===== src/rtl/combo_lock_fsm.sv =====
// Combination-lock controller: collects keypad digits, opens on a full correct
// code, counts consecutive failed attempts and enters a timed lockout after
// MAX_TRIES of them. Optional auto-relock after OPEN_CYCLES clocks in OPEN.
module combo_lock_fsm #(
  parameter int unsigned DIGIT_W        = 4,
  parameter int unsigned CODE_LEN       = 4,
  parameter logic [CODE_LEN*DIGIT_W-1:0] CODE = 16'h1234,
  parameter int unsigned MAX_TRIES      = 3,
  parameter int unsigned LOCKOUT_CYCLES = 16,
  parameter int unsigned OPEN_CYCLES    = 0,
  localparam int unsigned DeW           = $clog2(CODE_LEN + 1),
  localparam int unsigned FcW           = $clog2(MAX_TRIES + 1)
) (
  input  logic               clk,
  input  logic               rst,
  input  logic               digit_valid,
  input  logic [DIGIT_W-1:0] digit,
  input  logic               clear,
  input  logic               relock,
  output logic               unlocked,
  output logic               locked_out,
  output logic               fail_pulse,
  output logic [DeW-1:0]     digits_entered,
  output logic [FcW-1:0]     fail_count
);

  localparam logic [1:0] StLocked  = 2'd0;
  localparam logic [1:0] StOpen    = 2'd1;
  localparam logic [1:0] StLockout = 2'd2;

  localparam int unsigned LcW = (LOCKOUT_CYCLES > 1) ? $clog2(LOCKOUT_CYCLES) : 1;
  localparam int unsigned OcW = (OPEN_CYCLES > 1) ? $clog2(OPEN_CYCLES) : 1;

  logic [1:0]         state_q, state_d;
  logic [DeW-1:0]     cnt_q, cnt_d;
  logic [FcW-1:0]     fails_q, fails_d;
  logic               mismatch_q, mismatch_d;
  logic               fail_pulse_q, fail_pulse_d;
  logic               unlocked_q, locked_out_q;
  logic [LcW-1:0]     lock_tmr_q, lock_tmr_d;
  logic [OcW-1:0]     open_tmr_q, open_tmr_d;
  logic [DIGIT_W-1:0] exp_digit;
  logic               any_mismatch;
  logic               last_digit;

  // Select the code digit expected at the current entry position (MS digit first).
  always_comb begin
    exp_digit = '0;
    for (int i = 0; i < int'(CODE_LEN); i++) begin
      if (cnt_q == DeW'(i)) begin
        exp_digit = CODE[(int'(CODE_LEN) - 1 - i) * int'(DIGIT_W) +: DIGIT_W];
      end
    end
  end

  // Sticky mismatch including the digit being accepted this cycle.
  always_comb begin
    any_mismatch = mismatch_q | (digit != exp_digit);
    last_digit   = (cnt_q == DeW'(CODE_LEN - 1));
  end

  // Next-state, counter and timer logic.
  always_comb begin
    state_d      = state_q;
    cnt_d        = cnt_q;
    fails_d      = fails_q;
    mismatch_d   = mismatch_q;
    fail_pulse_d = 1'b0;
    lock_tmr_d   = lock_tmr_q;
    open_tmr_d   = open_tmr_q;
    case (state_q)
      StLocked: begin
        // clear takes priority and discards a simultaneous digit
        if (clear) begin
          cnt_d      = '0;
          mismatch_d = 1'b0;
        end else if (digit_valid) begin
          if (last_digit) begin
            cnt_d      = '0;
            mismatch_d = 1'b0;
            if (!any_mismatch) begin
              state_d    = StOpen;
              fails_d    = '0;
              open_tmr_d = OcW'(OPEN_CYCLES - 1);
            end else begin
              fail_pulse_d = 1'b1;
              fails_d      = fails_q + FcW'(1);
              if (fails_q == FcW'(MAX_TRIES - 1)) begin
                state_d    = StLockout;
                lock_tmr_d = LcW'(LOCKOUT_CYCLES - 1);
              end
            end
          end else begin
            cnt_d      = cnt_q + DeW'(1);
            mismatch_d = any_mismatch;
          end
        end
      end
      StOpen: begin
        // relock and timer expiry together still make one transition
        if (relock) begin
          state_d = StLocked;
          fails_d = '0;
        end else if (OPEN_CYCLES > 0) begin
          if (open_tmr_q == '0) begin
            state_d = StLocked;
          end else begin
            open_tmr_d = open_tmr_q - OcW'(1);
          end
        end
      end
      StLockout: begin
        if (lock_tmr_q == '0) begin
          state_d    = StLocked;
          fails_d    = '0;
          cnt_d      = '0;
          mismatch_d = 1'b0;
        end else begin
          lock_tmr_d = lock_tmr_q - LcW'(1);
        end
      end
      default: begin
        state_d = StLocked;
      end
    endcase
  end

  // State and registered outputs, asynchronous active-high reset.
  always_ff @(posedge clk or posedge rst) begin
    if (rst) begin
      state_q      <= StLocked;
      cnt_q        <= '0;
      fails_q      <= '0;
      mismatch_q   <= 1'b0;
      fail_pulse_q <= 1'b0;
      unlocked_q   <= 1'b0;
      locked_out_q <= 1'b0;
      lock_tmr_q   <= '0;
      open_tmr_q   <= '0;
    end else begin
      state_q      <= state_d;
      cnt_q        <= cnt_d;
      fails_q      <= fails_d;
      mismatch_q   <= mismatch_d;
      fail_pulse_q <= fail_pulse_d;
      unlocked_q   <= (state_d == StOpen);
      locked_out_q <= (state_d == StLockout);
      lock_tmr_q   <= lock_tmr_d;
      open_tmr_q   <= open_tmr_d;
    end
  end

  assign unlocked       = unlocked_q;
  assign locked_out     = locked_out_q;
  assign fail_pulse     = fail_pulse_q;
  assign digits_entered = cnt_q;
  assign fail_count     = fails_q;

endmodule


===== config.mk =====
export PLATFORM = asap7
export DESIGN_NAME = combo_lock_fsm
export DESIGN_NICKNAME = d
export VERILOG_FILES = /design/src/rtl/combo_lock_fsm.sv
export SDC_FILE = /design/constraint.sdc
export NUM_CORES = 1
export LEC_CHECK = 0
export BUFFER_PORTS_ARGS = -buffer_cell BUFx4_ASAP7_75t_R
export CAP_MARGIN = 5
export CORE_MARGIN = 2.5
export CORE_UTILIZATION = 45
export CORNER = BC
export DETAILED_ROUTE_END_ITERATION = 12
export PLACE_DENSITY = 0.73
export SLEW_MARGIN = 20
export SYNTH_ARGS = -nofsm -noshare
export SYNTH_HDL_FRONTEND = slang
export SYNTH_SLANG_ARGS = --single-unit

===== constraint.sdc =====
# times in ps, capacitances in fF
create_clock -name clk -period 370 [get_ports clk]
set_input_delay 74 -clock clk [delete_from_list [all_inputs] [get_ports clk]]
set_output_delay 74 -clock clk [all_outputs]
set_load 2 [all_outputs]

## Word level (Yosys, flattened, before mapping)

Cells that the tools add are included.

- Add/subtract/negate cells: 3
- Multiply operators: 0
- Div/mod/pow operators: 0
- Magnitude comparators: 0
- Equality and inequality tests: 18
- Shift operators: 0
- Multiplexer cells: 41
- Bitwise operators: 1
- Reductions and logical operators: 8

Operator list:

| cell | count |
|---|---|
| two-way mux 4 bit | 9 |
| two-way mux 2 bit | 13 |
| != test 2 bit, second input constant | 8 |
| two-way mux 3 bit | 4 |
| case mux 2 bit (3 select lines) | 2 |
| two-way mux 1 bit | 10 |
| case mux 4 bit (2 select lines) | 1 |
| AND reduction 7 bit | 1 |
| equality test 2 bit, second input constant | 3 |
| equality test 3 x 2 -> 1 bit, second input constant | 2 |
| case mux 3 bit (2 select lines) | 1 |
| AND reduction 6 bit | 1 |
| equality test 2 x 1 -> 1 bit, second input constant | 2 |
| zero test 4 bit | 1 |
| != test 4 bit | 1 |
| subtractor 4 x 1 -> 4 bit, second input constant | 1 |
| adder 3 x 1 -> 3 bit, second input constant | 1 |
| equality test 3 x 1 -> 1 bit, second input constant | 1 |
| zero test 3 bit | 1 |
| != test 3 bit, second input constant | 1 |
| AND reduction 3 bit | 1 |
| nonzero test 3 bit | 1 |
| adder 2 x 1 -> 2 bit, second input constant | 1 |
| zero test 2 bit | 1 |
| other kinds (3) | 3 |

- Register bits: 15
- Latch bits: 0
- Bits in writable memories: 0
- Memory bits (read-only): 0
- Output and inout port bits: 8
- Memories kept: 0

## Depth between registers and ports, before layout

Gate-level depths: netlist of run 1.

- Depth after elaboration: 13
- Gate-level depth with buffers: 6

## Worst setup path before layout of run 1

No wires, ideal clock.

- Kind: input to register
- Start point: input port digit_valid
- End point: register lock_tmr_q[1]
- Arrival time: 174.5 ps
- Required time: 355.3 ps
- Slack: 180.8 ps
- Cell stages on the path: 5
- Buffers on the path: 0
- Path through: INVx1 OR4x1 OR4x1 AOI21x1 OA31x2

- Cells in the longest elaborated chain, start to end: 2

Ends and longest elaborated chain:

| item | RTL line | RTL |
|---|---|---|
| start, declared | 16 | `input logic digit_valid,` |
| != test 2 bit (no source line) | -- |  |
| AND reduction 7 bit (no source line) | -- |  |
| end signal, assigned | 148 | `lock_tmr_q <= lock_tmr_d;` |
| end, declared | 40 | `logic [LcW-1:0] lock_tmr_q, lock_tmr_d;` |

Every way passes these cells.
A chain may end at the register's enable or synchronous reset.

## Worst setup path in the final report of run 1

- Start point: register unlocked_q (netlist: unlocked)
- End point: output port unlocked

RTL lines:

| item | RTL line | RTL |
|---|---|---|
| start, declared | 39 | `logic unlocked_q, locked_out_q;` |
| start signal, assigned | 146 | `unlocked_q <= (state_d == StOpen);` |
| end, declared | 20 | `output logic unlocked,` |

No word-level cell between the ends.

==> flow_summary.yaml, run 1 <==
floorplanning:
  io_pins: 17
  die_area_um2: 107
  start_util_pct: 50.1
  row_count: 18
  die_w_um: 10.3
  die_h_um: 10.3
  coreArea_um2: 25.5
worst_setup_path:
  worst_ep_arrival_time_ps: 144
  cp-end-kind: "primary output"
  path_buf_inv: 2
  worstSetupStartpointType: "register"
  critPathMaxFanout: 8
  path_delay_family: "flip-flops"
  reg2reg_depth: 5
  cp_slowest_cell: "DFFASRHQNx1"
  crit_required_ps: 296
  critPathKind: "reg -> out"
  path_cells: "INVx8 -> BUFx4"
  slowest_delay_ps: 76
  path_depth: 2
placed_design:
  dp_hpwl_um: 213
  placed_area_um2: 15.7
  port_buffers: 16
  gp_congestion: 0.474
drt:
  vias: 900
  drc: 0
  ant_nets: 0
  wl_um: 258
  wire_per_inst_um: 1.64
  drt_pass1_iterations: 3
  avgViaCountPerCell: 5.73
  drt_iter0_drc: 15
layout:
  n_fill_cell: 153
  layout-drive-gt1-share_pct: 39.7
  stdcell_area_um2: 16.0
  fin_util_pct: 62.7
  multiInputGateArea_um2: 6.58
  synthToLayoutAreaGrowth_pct: 25.2
  fin_nets: 131
  seqCellArea_um2: 4.93
  antenna_cells: 0
global_routing:
  grt_max_degree: 14
  grt_pass1_wl_um: 420
  grtUsageTotal_pct: 3.07
  overflow: 0
  grt_pass1_vias: 882
timing:
  fin_tns_setup_ps: 0
  fin_worst_skew_ps: 1.92
  hold_viol_final: 0
  setup_viol: 0
  worstMarginPinSlew_ps: 84.8
  finalCritPeriodShare_pct: 58.8
  rsz0062_at_grt: "no"
  slew_violations: 0
  max_freq_mhz: 4600
  max-slew-margin-rel_pct: 73.5
  period_minus_slack_ps: 218
power:
  cellLeakagePower_nw: 8.64
  ir_drop_mv: 4.84
  power.density_nw_per_um2: 15800
clock_network:
  hold_buffers: 0
  cts_resized: 0
  numClockSinks: 13
  cts_tree: "done"
  clk_path_buf_depth: 2
  htreeDepth: 1
  cts_buffers: 3
  post-cts-setup-buffer-count: 0
  path_clk_slew_ps: 18
  root_buffer: "BUFx2"
  worstSkewPairLatency_ps: 31
min_path:
  hold_class: "reg -> reg"
  min_path_cells: 2
synthesis:
  synth_top_area_cell: "DFFASRHQNx1"
  synth_cell_type_count: 28
  ys_ff_latch: 13
  synth_top_flop_cell: "DFFASRHQNx1"
  async_flop_share_pct: 100
  synth_area_per_cell_um2: 0.140
  synthCells: 91
  yosysTopAreaCellShare_pct: 38.7
  ys_top_cells_by_count: "INVx1, DFFASRHQNx1, AND2x2, NAND2x1, XNOR2x2"
  yosys-top-cells-area: "DFFASRHQNx1, XNOR2x2, AND2x2, INVx1, NAND2x1"
  synth_most_common_cell: "INVx1"
  synthesis.area_um2: 12.7
  yosysSeqAreaShare_pct: 38.7
  synth_warnings: 1
flow_run:
  maxCapViolations: 0
run_status:
  status: "finished, final reports clean"
-- worst paths after layout --
check | from | to | slack, ps
max | unlocked | unlocked | 152
min | mismatch_q | mismatch_q | 51
max reg2reg | unlocked | lock_tmr_q[1] | 166
min reg2reg | mismatch_q | mismatch_q | 51
max in group asynchronous | rst | digits_entered[2] | 292
min in group asynchronous | rst | fail_count[0] | 63
-- worst min-delay path, stage by stage, from the launching register on --
cell and delay, ps:
DFFASRHQNx1 40, INVx1 8, AO22x1 16
-- state kept, by name (all words and copies together), names as in the netlist --
signal	cells
locked_out	1
fail_pulse	1
lock_tmr_q	4
mismatch_q	1
unlocked	1
fail_count	2
digits_entered	3
-- per-stage QoR --
stage	hold WS, ps	setup slack (ps)	power, W	cells
6_report	51.1	152	0.000252	157
4_1_cts	51.3	153	0.000254	157
5_1_grt	53.6	147	0.000262	157
3_3_place_gp	50.2	158	0.000220	153
3_5_place_dp	51.1	154	0.000222	153
2_1_floorplan	48.3	181	0.000201	103
-- area by class of cell --
cell class                      instances  share of cell area, %
Tap cell                               36                   6.58
Clock buffer                            4                   1.83
Multi-Input combinational cell         59                   41.2
Inverter                               16                   5.67
Tie cell                               13                   3.56
Timing Repair Buffer                   16                   10.2
Sequential cell                        13                   30.9
-- cells by family after synthesis --
group | Yosys count | share of synthesized area (%)
simple gates | 35 | 26.5
compound gates | 19 | 18.8
buf+inv | 18 | 9.38
flops | 13 | 38.7
xor+xnor | 5 | 6.29
other cells | 1 | 0.343
-- per-layer routing --
layer / vias up / GRT usage, % / routed length, um
M4: 10 / 1.78 / 25
M2: 485 / 6.33 / 101
M5: 0 / 1.65 / 14
M6: 0 / 0 / 0
M1: 358 / - / -
M7: - / 0 / 0
M3: 47 / 5.35 / 115
-- report_power, final --
group	internal [W]	leakage, nW	switching (W)	total [W]
Combinational	0.0000757	7.04	0.0000520	0.000128
Sequential	0.0000672	1.43	0.0000250	0.0000923
Clock	0.0000144	0.174	0.0000178	0.0000322
-- placed cells by master (no fill, tap or decap) --
cell	instances
DFFASRHQNx1	13
NAND2x1	7
AND4x2	2
XNOR2x2	5
AND2x2	7
AND3x1	4
OR4x1	2
INVx1	14
AOI21x1	1
BUFx2	4
OA21x2	4
AND4x1	1
OR2x2	1
OA31x2	2
OA22x2	2
NOR2x1	2
AO22x1	2
AND5x1	2
AO32x1	1
BUFx4	16
INVx8	2
OA211x2	1
OR3x1	4
TIEHIx1	13
AO21x1	3
NAND3x1	2
OAI21x1	2
AO33x2	1
OR3x2	1
(Power assumes the default switching activity.)
==> inputs of run 2 (changes only) <==
--- a/config.mk
+++ b/config.mk
@@ -11,7 +11,7 @@
 export CORE_UTILIZATION = 45
 export CORNER = BC
 export DETAILED_ROUTE_END_ITERATION = 12
-export PLACE_DENSITY = 0.73
+export PLACE_DENSITY = 0.75
 export SLEW_MARGIN = 20
 export SYNTH_ARGS = -nofsm -noshare
 export SYNTH_HDL_FRONTEND = slang
==> constraint.sdc (replaced) <==
# times in ps, capacitances in fF
create_clock -name clk -period 180 [get_ports clk]
set_input_delay 36 -clock clk [delete_from_list [all_inputs] [get_ports clk]]
set_output_delay 36 -clock clk [all_outputs]
set_load 2 [all_outputs]
==> run 2 against run 1 <==
  * The run now ends with negative setup slack unresolved
  * Critical endpoint is now lock_tmr_q[1]
  * Clock power rose by 100%
  * Largest cell class unchanged
  * Utilization rose by 4.5 points
  * Worst setup slack got worse by 150 ps
==> flow_summary.yaml, run 2 (synthesized netlist as in run 1, its figures left out) <==
global_routing:
  grtUsageTotal_pct: 3.06
  grt_pass1_wl_um: 429
  grt_max_degree: 14
  overflow: 0
  grt_pass1_vias: 914
clock_network:
  cts_buffers: 3
  clk_path_buf_depth: 2
  htreeDepth: 1
  numClockSinks: 13
  hold_buffers: 0
  path_clk_slew_ps: 19
  root_buffer: "BUFx2"
  worstSkewPairLatency_ps: 31
  cts_tree: "done"
floorplanning:
  die_area_um2: 107
  die_h_um: 10.3
  coreArea_um2: 25.5
  io_pins: 17
  die_w_um: 10.3
  row_count: 18
  start_util_pct: 50.1
run_status:
  status: "finished, violations left"
  violations: "negative setup slack"
placed_design:
  dp_hpwl_um: 226
  port_buffers: 16
  preCtsSetupSlack_ps: -0.489
  gp_congestion: 0.492
worst_setup_path:
  critPathKind: "reg -> reg"
  regToRegSetupSlack_ps: -0.4
  cp-end-kind: "register"
  worst_ep_arrival_time_ps: 197
  worstSetupStartpointType: "register"
  reg2reg_depth: 6
  slowest_delay_ps: 44
  critPathMaxFanout: 5
  crit_required_ps: 197
  cp_slowest_cell: "DFFASRHQNx1"
  path_cells: "BUFx6f -> INVx8 -> OR4x1 -> OR4x1 -> AOI21x1 -> OA31x2"
  crit_top_cell: "OR4x1"
drt:
  ant_nets: 0
  drc: 0
  wl_um: 288
  drt_pass1_iterations: 4
  wire_per_inst_um: 1.73
  drt_iter0_drc: 18
  wl_m2_um: 111
  vias: 1024
  dr_wl_m4_um: 23
  avgViaCountPerCell: 6.17
  wl_m3_um: 140
layout:
  fin_nets: 140
  synthToLayoutAreaGrowth_pct: 34.1
  layout-drive-gt1-share_pct: 44.6
  mostFrequentLayoutCells: "BUFx4, INVx1, DFFASRHQNx1, TIEHIx1"
  largest_reg_flops: 4
  regMostFlops: "lock_tmr_q"
  final_common_cell: "BUFx4"
  fin_util_pct: 67.1
  antenna_cells: 0
timing:
  setup_viol: 1
  fin_tns_setup_ps: -0.391
  max-slew-margin-rel_pct: 74.9
  fin_ws_ps: -0.391
  worstMarginPinSlew_ps: 80.4
  rsz0062_at_grt: "yes"
  slew_violations: 0
  finalCritPeriodShare_pct: 100
  fin_worst_skew_ps: 3.03
  hold_viol_final: 0
  period_minus_slack_ps: 180
  max_freq_mhz: 5540
power:
  cellLeakagePower_nw: 10.2
  ir_drop_mv: 13.6
  power.density_nw_per_um2: 32600
min_path:
  hold_class: "in -> async"
flow_run:
  maxCapViolations: 0
[run 2: cell types whose count changed in the layout (fill, tap and decap cells not counted), sizes merged]
cell / previous run / this run
BUF: 20 / 29
[run 2: timing repair]
item | in CTS | in global routing
setup buffers | 2 | 1
endpoints found under the hold margin | 0 | 0
pin swaps | 0 | 2
resized for setup | 0 | 1
endpoints found under the setup margin | 6 | 5
[run 2: report_power, final]
group          switching, W  internal [W]
logic              0.000142      0.000181
registers         0.0000303      0.000138
clock network     0.0000358     0.0000295
[run 2: final timing paths]
check                            from                 to
setup / recovery             unlocked      lock_tmr_q[1]
hold / removal                    rst  digits_entered[2]
setup reg to reg             unlocked      lock_tmr_q[1]
hold reg to reg            mismatch_q         mismatch_q
max in group asynchronous         rst  digits_entered[0]
min in group clk               relock           unlocked
[run 2: stage by stage]
stage | instance area, um2 | cells | power [W] | hold slack (ps)
6_report | 17.1 | 166 | 0.000557 | 25.6
5_1_grt | 17.1 | 166 | 0.000575 | 26.3
4_1_cts | 16.8 | 165 | 0.000554 | 26.2
3_5_place_dp | 16.2 | 159 | 0.000484 | 50.8
3_3_place_gp | 16.2 | 159 | 0.000477 | 50.3
2_1_floorplan | 13.3 | 103 | 0.000413 | 38.6
[run 2: critical path, delay by kind of cell (launching register included)]
| kind | cells | cell delay [ps] |
|---|---|---|
| AOI/OAI and AO/OA | 2 | 43 |
| DFF | 1 | 44 |
| and+or+nand+nor | 2 | 54 |
| buffers and inverters | 2 | 22 |
[run 2: layout make-up]
class / count / area (um2)
well taps: 36 / 1.05
tie cells: 13 / 0.569
inverters: 16 / 0.904
multi-input cells: 59 / 6.75
clock buffers: 4 / 0.292
flip-flops and latches: 13 / 4.93
repair buffers: 25 / 2.60
fillers: 138 / 8.37
[run 2: per-layer routing]
metal,track usage (%),share of wire (%)
M3,5.73,49
M4,1.41,8.0
M7,0,0
M6,0,0
M2,6.56,39
M5,1.20,4.5
==> inputs of run 3 (changes only) <==
--- a/config.mk
+++ b/config.mk
@@ -8,10 +8,10 @@
 export BUFFER_PORTS_ARGS = -buffer_cell BUFx4_ASAP7_75t_R
 export CAP_MARGIN = 5
 export CORE_MARGIN = 2.5
-export CORE_UTILIZATION = 45
+export CORE_UTILIZATION = 25
 export CORNER = BC
 export DETAILED_ROUTE_END_ITERATION = 12
-export PLACE_DENSITY = 0.75
+export PLACE_DENSITY = 0.5
 export SLEW_MARGIN = 20
 export SYNTH_ARGS = -nofsm -noshare
 export SYNTH_HDL_FRONTEND = slang
==> run 3 against run 2 <==
  * The flow now finishes without violations
  * Final area grew 4.1%
  * Sequential power is essentially flat
  * Die area grew 38%
  * Clock skew shrank 0.11 ps
  * Worst setup slack gained 2.9 ps
  * Non-clock buffer count grew 6
  * Critical path depth shrank 1
  * Routed wire length grew 1.4%
  * Flip-flop and latch count is the same
  * Largest cell class unchanged
  * Critical endpoint unchanged
  * Register-to-register slack gained 3 ps
  * Hold slack gained 0.28 ps
==> flow_summary.yaml, run 3 (synthesized netlist as in run 1, its figures left out) <==
flow_run:
  maxCapViolations: 0
worst_setup_path:
  slowest_delay_ps: 53
  crit_end: "lock_tmr_q[1]"
  crit_required_ps: 199
  worstSetupStartpointType: "register"
  reg2reg_depth: 5
  critPathMaxFanout: 5
  path_depth: 5
  cp-startpoint: "digits_entered[0]"
  regToRegSetupSlack_ps: 3
  rr_endpoint: "lock_tmr_q[1]"
  path_delay_family: "flip-flops"
  cp_slowest_cell: "DFFASRHQNx1"
  r2r_start: "digits_entered[0]"
  path_cells: "XNOR2x2 -> OR3x1 -> AND4x2 -> AOI21x1 -> OA31x2"
  path_buf_inv: 0
  worst_ep_arrival_time_ps: 197
  critPathKind: "reg -> reg"
  cp-end-kind: "register"
clock_network:
  cts_tree: "done"
  root_buffer: "BUFx2"
  clk_path_buf_depth: 2
  htreeDepth: 1
  path_clk_slew_ps: 19
  worstSkewPairLatency_ps: 32
  cts_buffers: 3
  numClockSinks: 13
layout:
  antenna_cells: 0
  synthToLayoutAreaGrowth_pct: 39.6
  fin_util_pct: 37.3
  finalNonFillerCells: 186
  final_common_cell: "BUFx4"
  stdcell_area_um2: 17.8
  regMostFlops: "lock_tmr_q"
  fin_nets: 146
  mostFrequentLayoutCells: "BUFx4, INVx1, DFFASRHQNx1, TIEHIx1, BUFx3"
  layout-drive-gt1-share_pct: 46.3
  largest_reg_flops: 4
global_routing:
  grt_busiest_layer: "M2"
  use_m2_pct: 5.38
  gr-usage-m4_pct: 1.60
  grt_max_degree: 14
  grt_pass1_wl_um: 451
  grt_pass1_vias: 915
  grt_use_m3_pct: 4.06
  overflow: 0
  grtUsageTotal_pct: 2.41
placed_design:
  dp_cells: 176
  preCtsSetupSlack_ps: 1.49
  gp_congestion: 0.509
  port_buffers: 16
  dp_hpwl_um: 231
  placed_area_um2: 16.9
run_status:
  status: "finished, final reports clean"
timing:
  slew_violations: 0
  hold_viol_final: 0
  finalCritPeriodShare_pct: 98.6
  max_freq_mhz: 5630
  fin_worst_skew_ps: 2.92
  max-slew-margin-rel_pct: 73.9
  fin_ws_ps: 2.51
  rsz0062_at_grt: "yes"
  setup_viol: 0
  worstMarginPinSlew_ps: 83.6
  period_minus_slack_ps: 177
power:
  power.density_nw_per_um2: 31400
  cellLeakagePower_nw: 10.9
  power.total_w: 0.000558
  ir_drop_mv: 3.93
floorplanning:
  coreArea_um2: 47.7
  io_pins: 17
  row_count: 25
  start_util_pct: 26.7
  die_h_um: 12.1
  die_w_um: 12.1
  die_area_um2: 147
drt:
  wire_per_inst_um: 1.57
  ant_nets: 0
  avgViaCountPerCell: 5.37
  vias: 999
  drc: 0
  drt_iter0_drc: 22
  wl_um: 292
  drt_pass1_iterations: 2
min_path:
  hold_class: "in -> async"
[run 3: cell types whose count changed in the layout (fill, tap and decap cells not counted)]
cell,previous run,this run
AND5x2,1,0
BUFx3,6,13
AND5x1,1,2
BUFx6f,3,2
[run 3: where the power goes]
group | switching (W) | internal (W) | total (W)
combinational | 0.000138 | 0.000185 | 0.000323
clock | 0.0000378 | 0.0000296 | 0.0000674
sequential | 0.0000296 | 0.000138 | 0.000168
total | 0.000206 | 0.000353 | 0.000558
[run 3: worst reg2reg max path: cells and delay by family, from the launching register on]
kind / cells / stage delay, ps
xor+xnor: 1 / 31
compound gates: 2 / 44
simple gates: 2 / 37
flops: 1 / 53
[run 3: routing by layer]
layer,vias to the layer above,part of all wire [%],routed length (um)
M5,0,3.4,10
M2,547,41,119
M4,10,10,30
M7,-,0,0
M3,54,45,131
M6,0,0,0
M1,388,-,-
[run 3: metrics by stage]
stage                     hold slack, ps  TNS, ps
after floorplan                     38.6    -11.0
final                               25.9        0
after detailed placement            50.4        0
after global routing                26.3    -2.08
after CTS                           26.5        0
after global placement              50.3        0
[run 3: how the worst min path moves through the flow]
stage	to	slack, ps	from	cells after the start
final	digits_entered[2]	26	rst	2
after global routing	digits_entered[2]	26	rst	2
after CTS	lock_tmr_q[1]	26	rst	2
after detailed placement	mismatch_q	50	mismatch_q	2
after global placement	mismatch_q	50	mismatch_q	2
after floorplan	digits_entered[0]	39	rst	1
[run 3: area by class of cell]
class                           instances  area (um2)
Clock buffer                            4       0.292
Tie cell                               13       0.569
Timing Repair Buffer                   31        3.06
Multi-Input combinational cell         59        6.58
Sequential cell                        13        4.93
Fill cell                             242        30.0
Inverter                               16       0.904
Tap cell                               50        1.46
[run 3: repair_timing]
action                                  in CTS  in global routing
endpoints found under the setup margin       1                  5
hold buffers                                 0                  0
setup buffers                                1                  5
pin swaps                                    0                  3
resized for setup                            0                  0
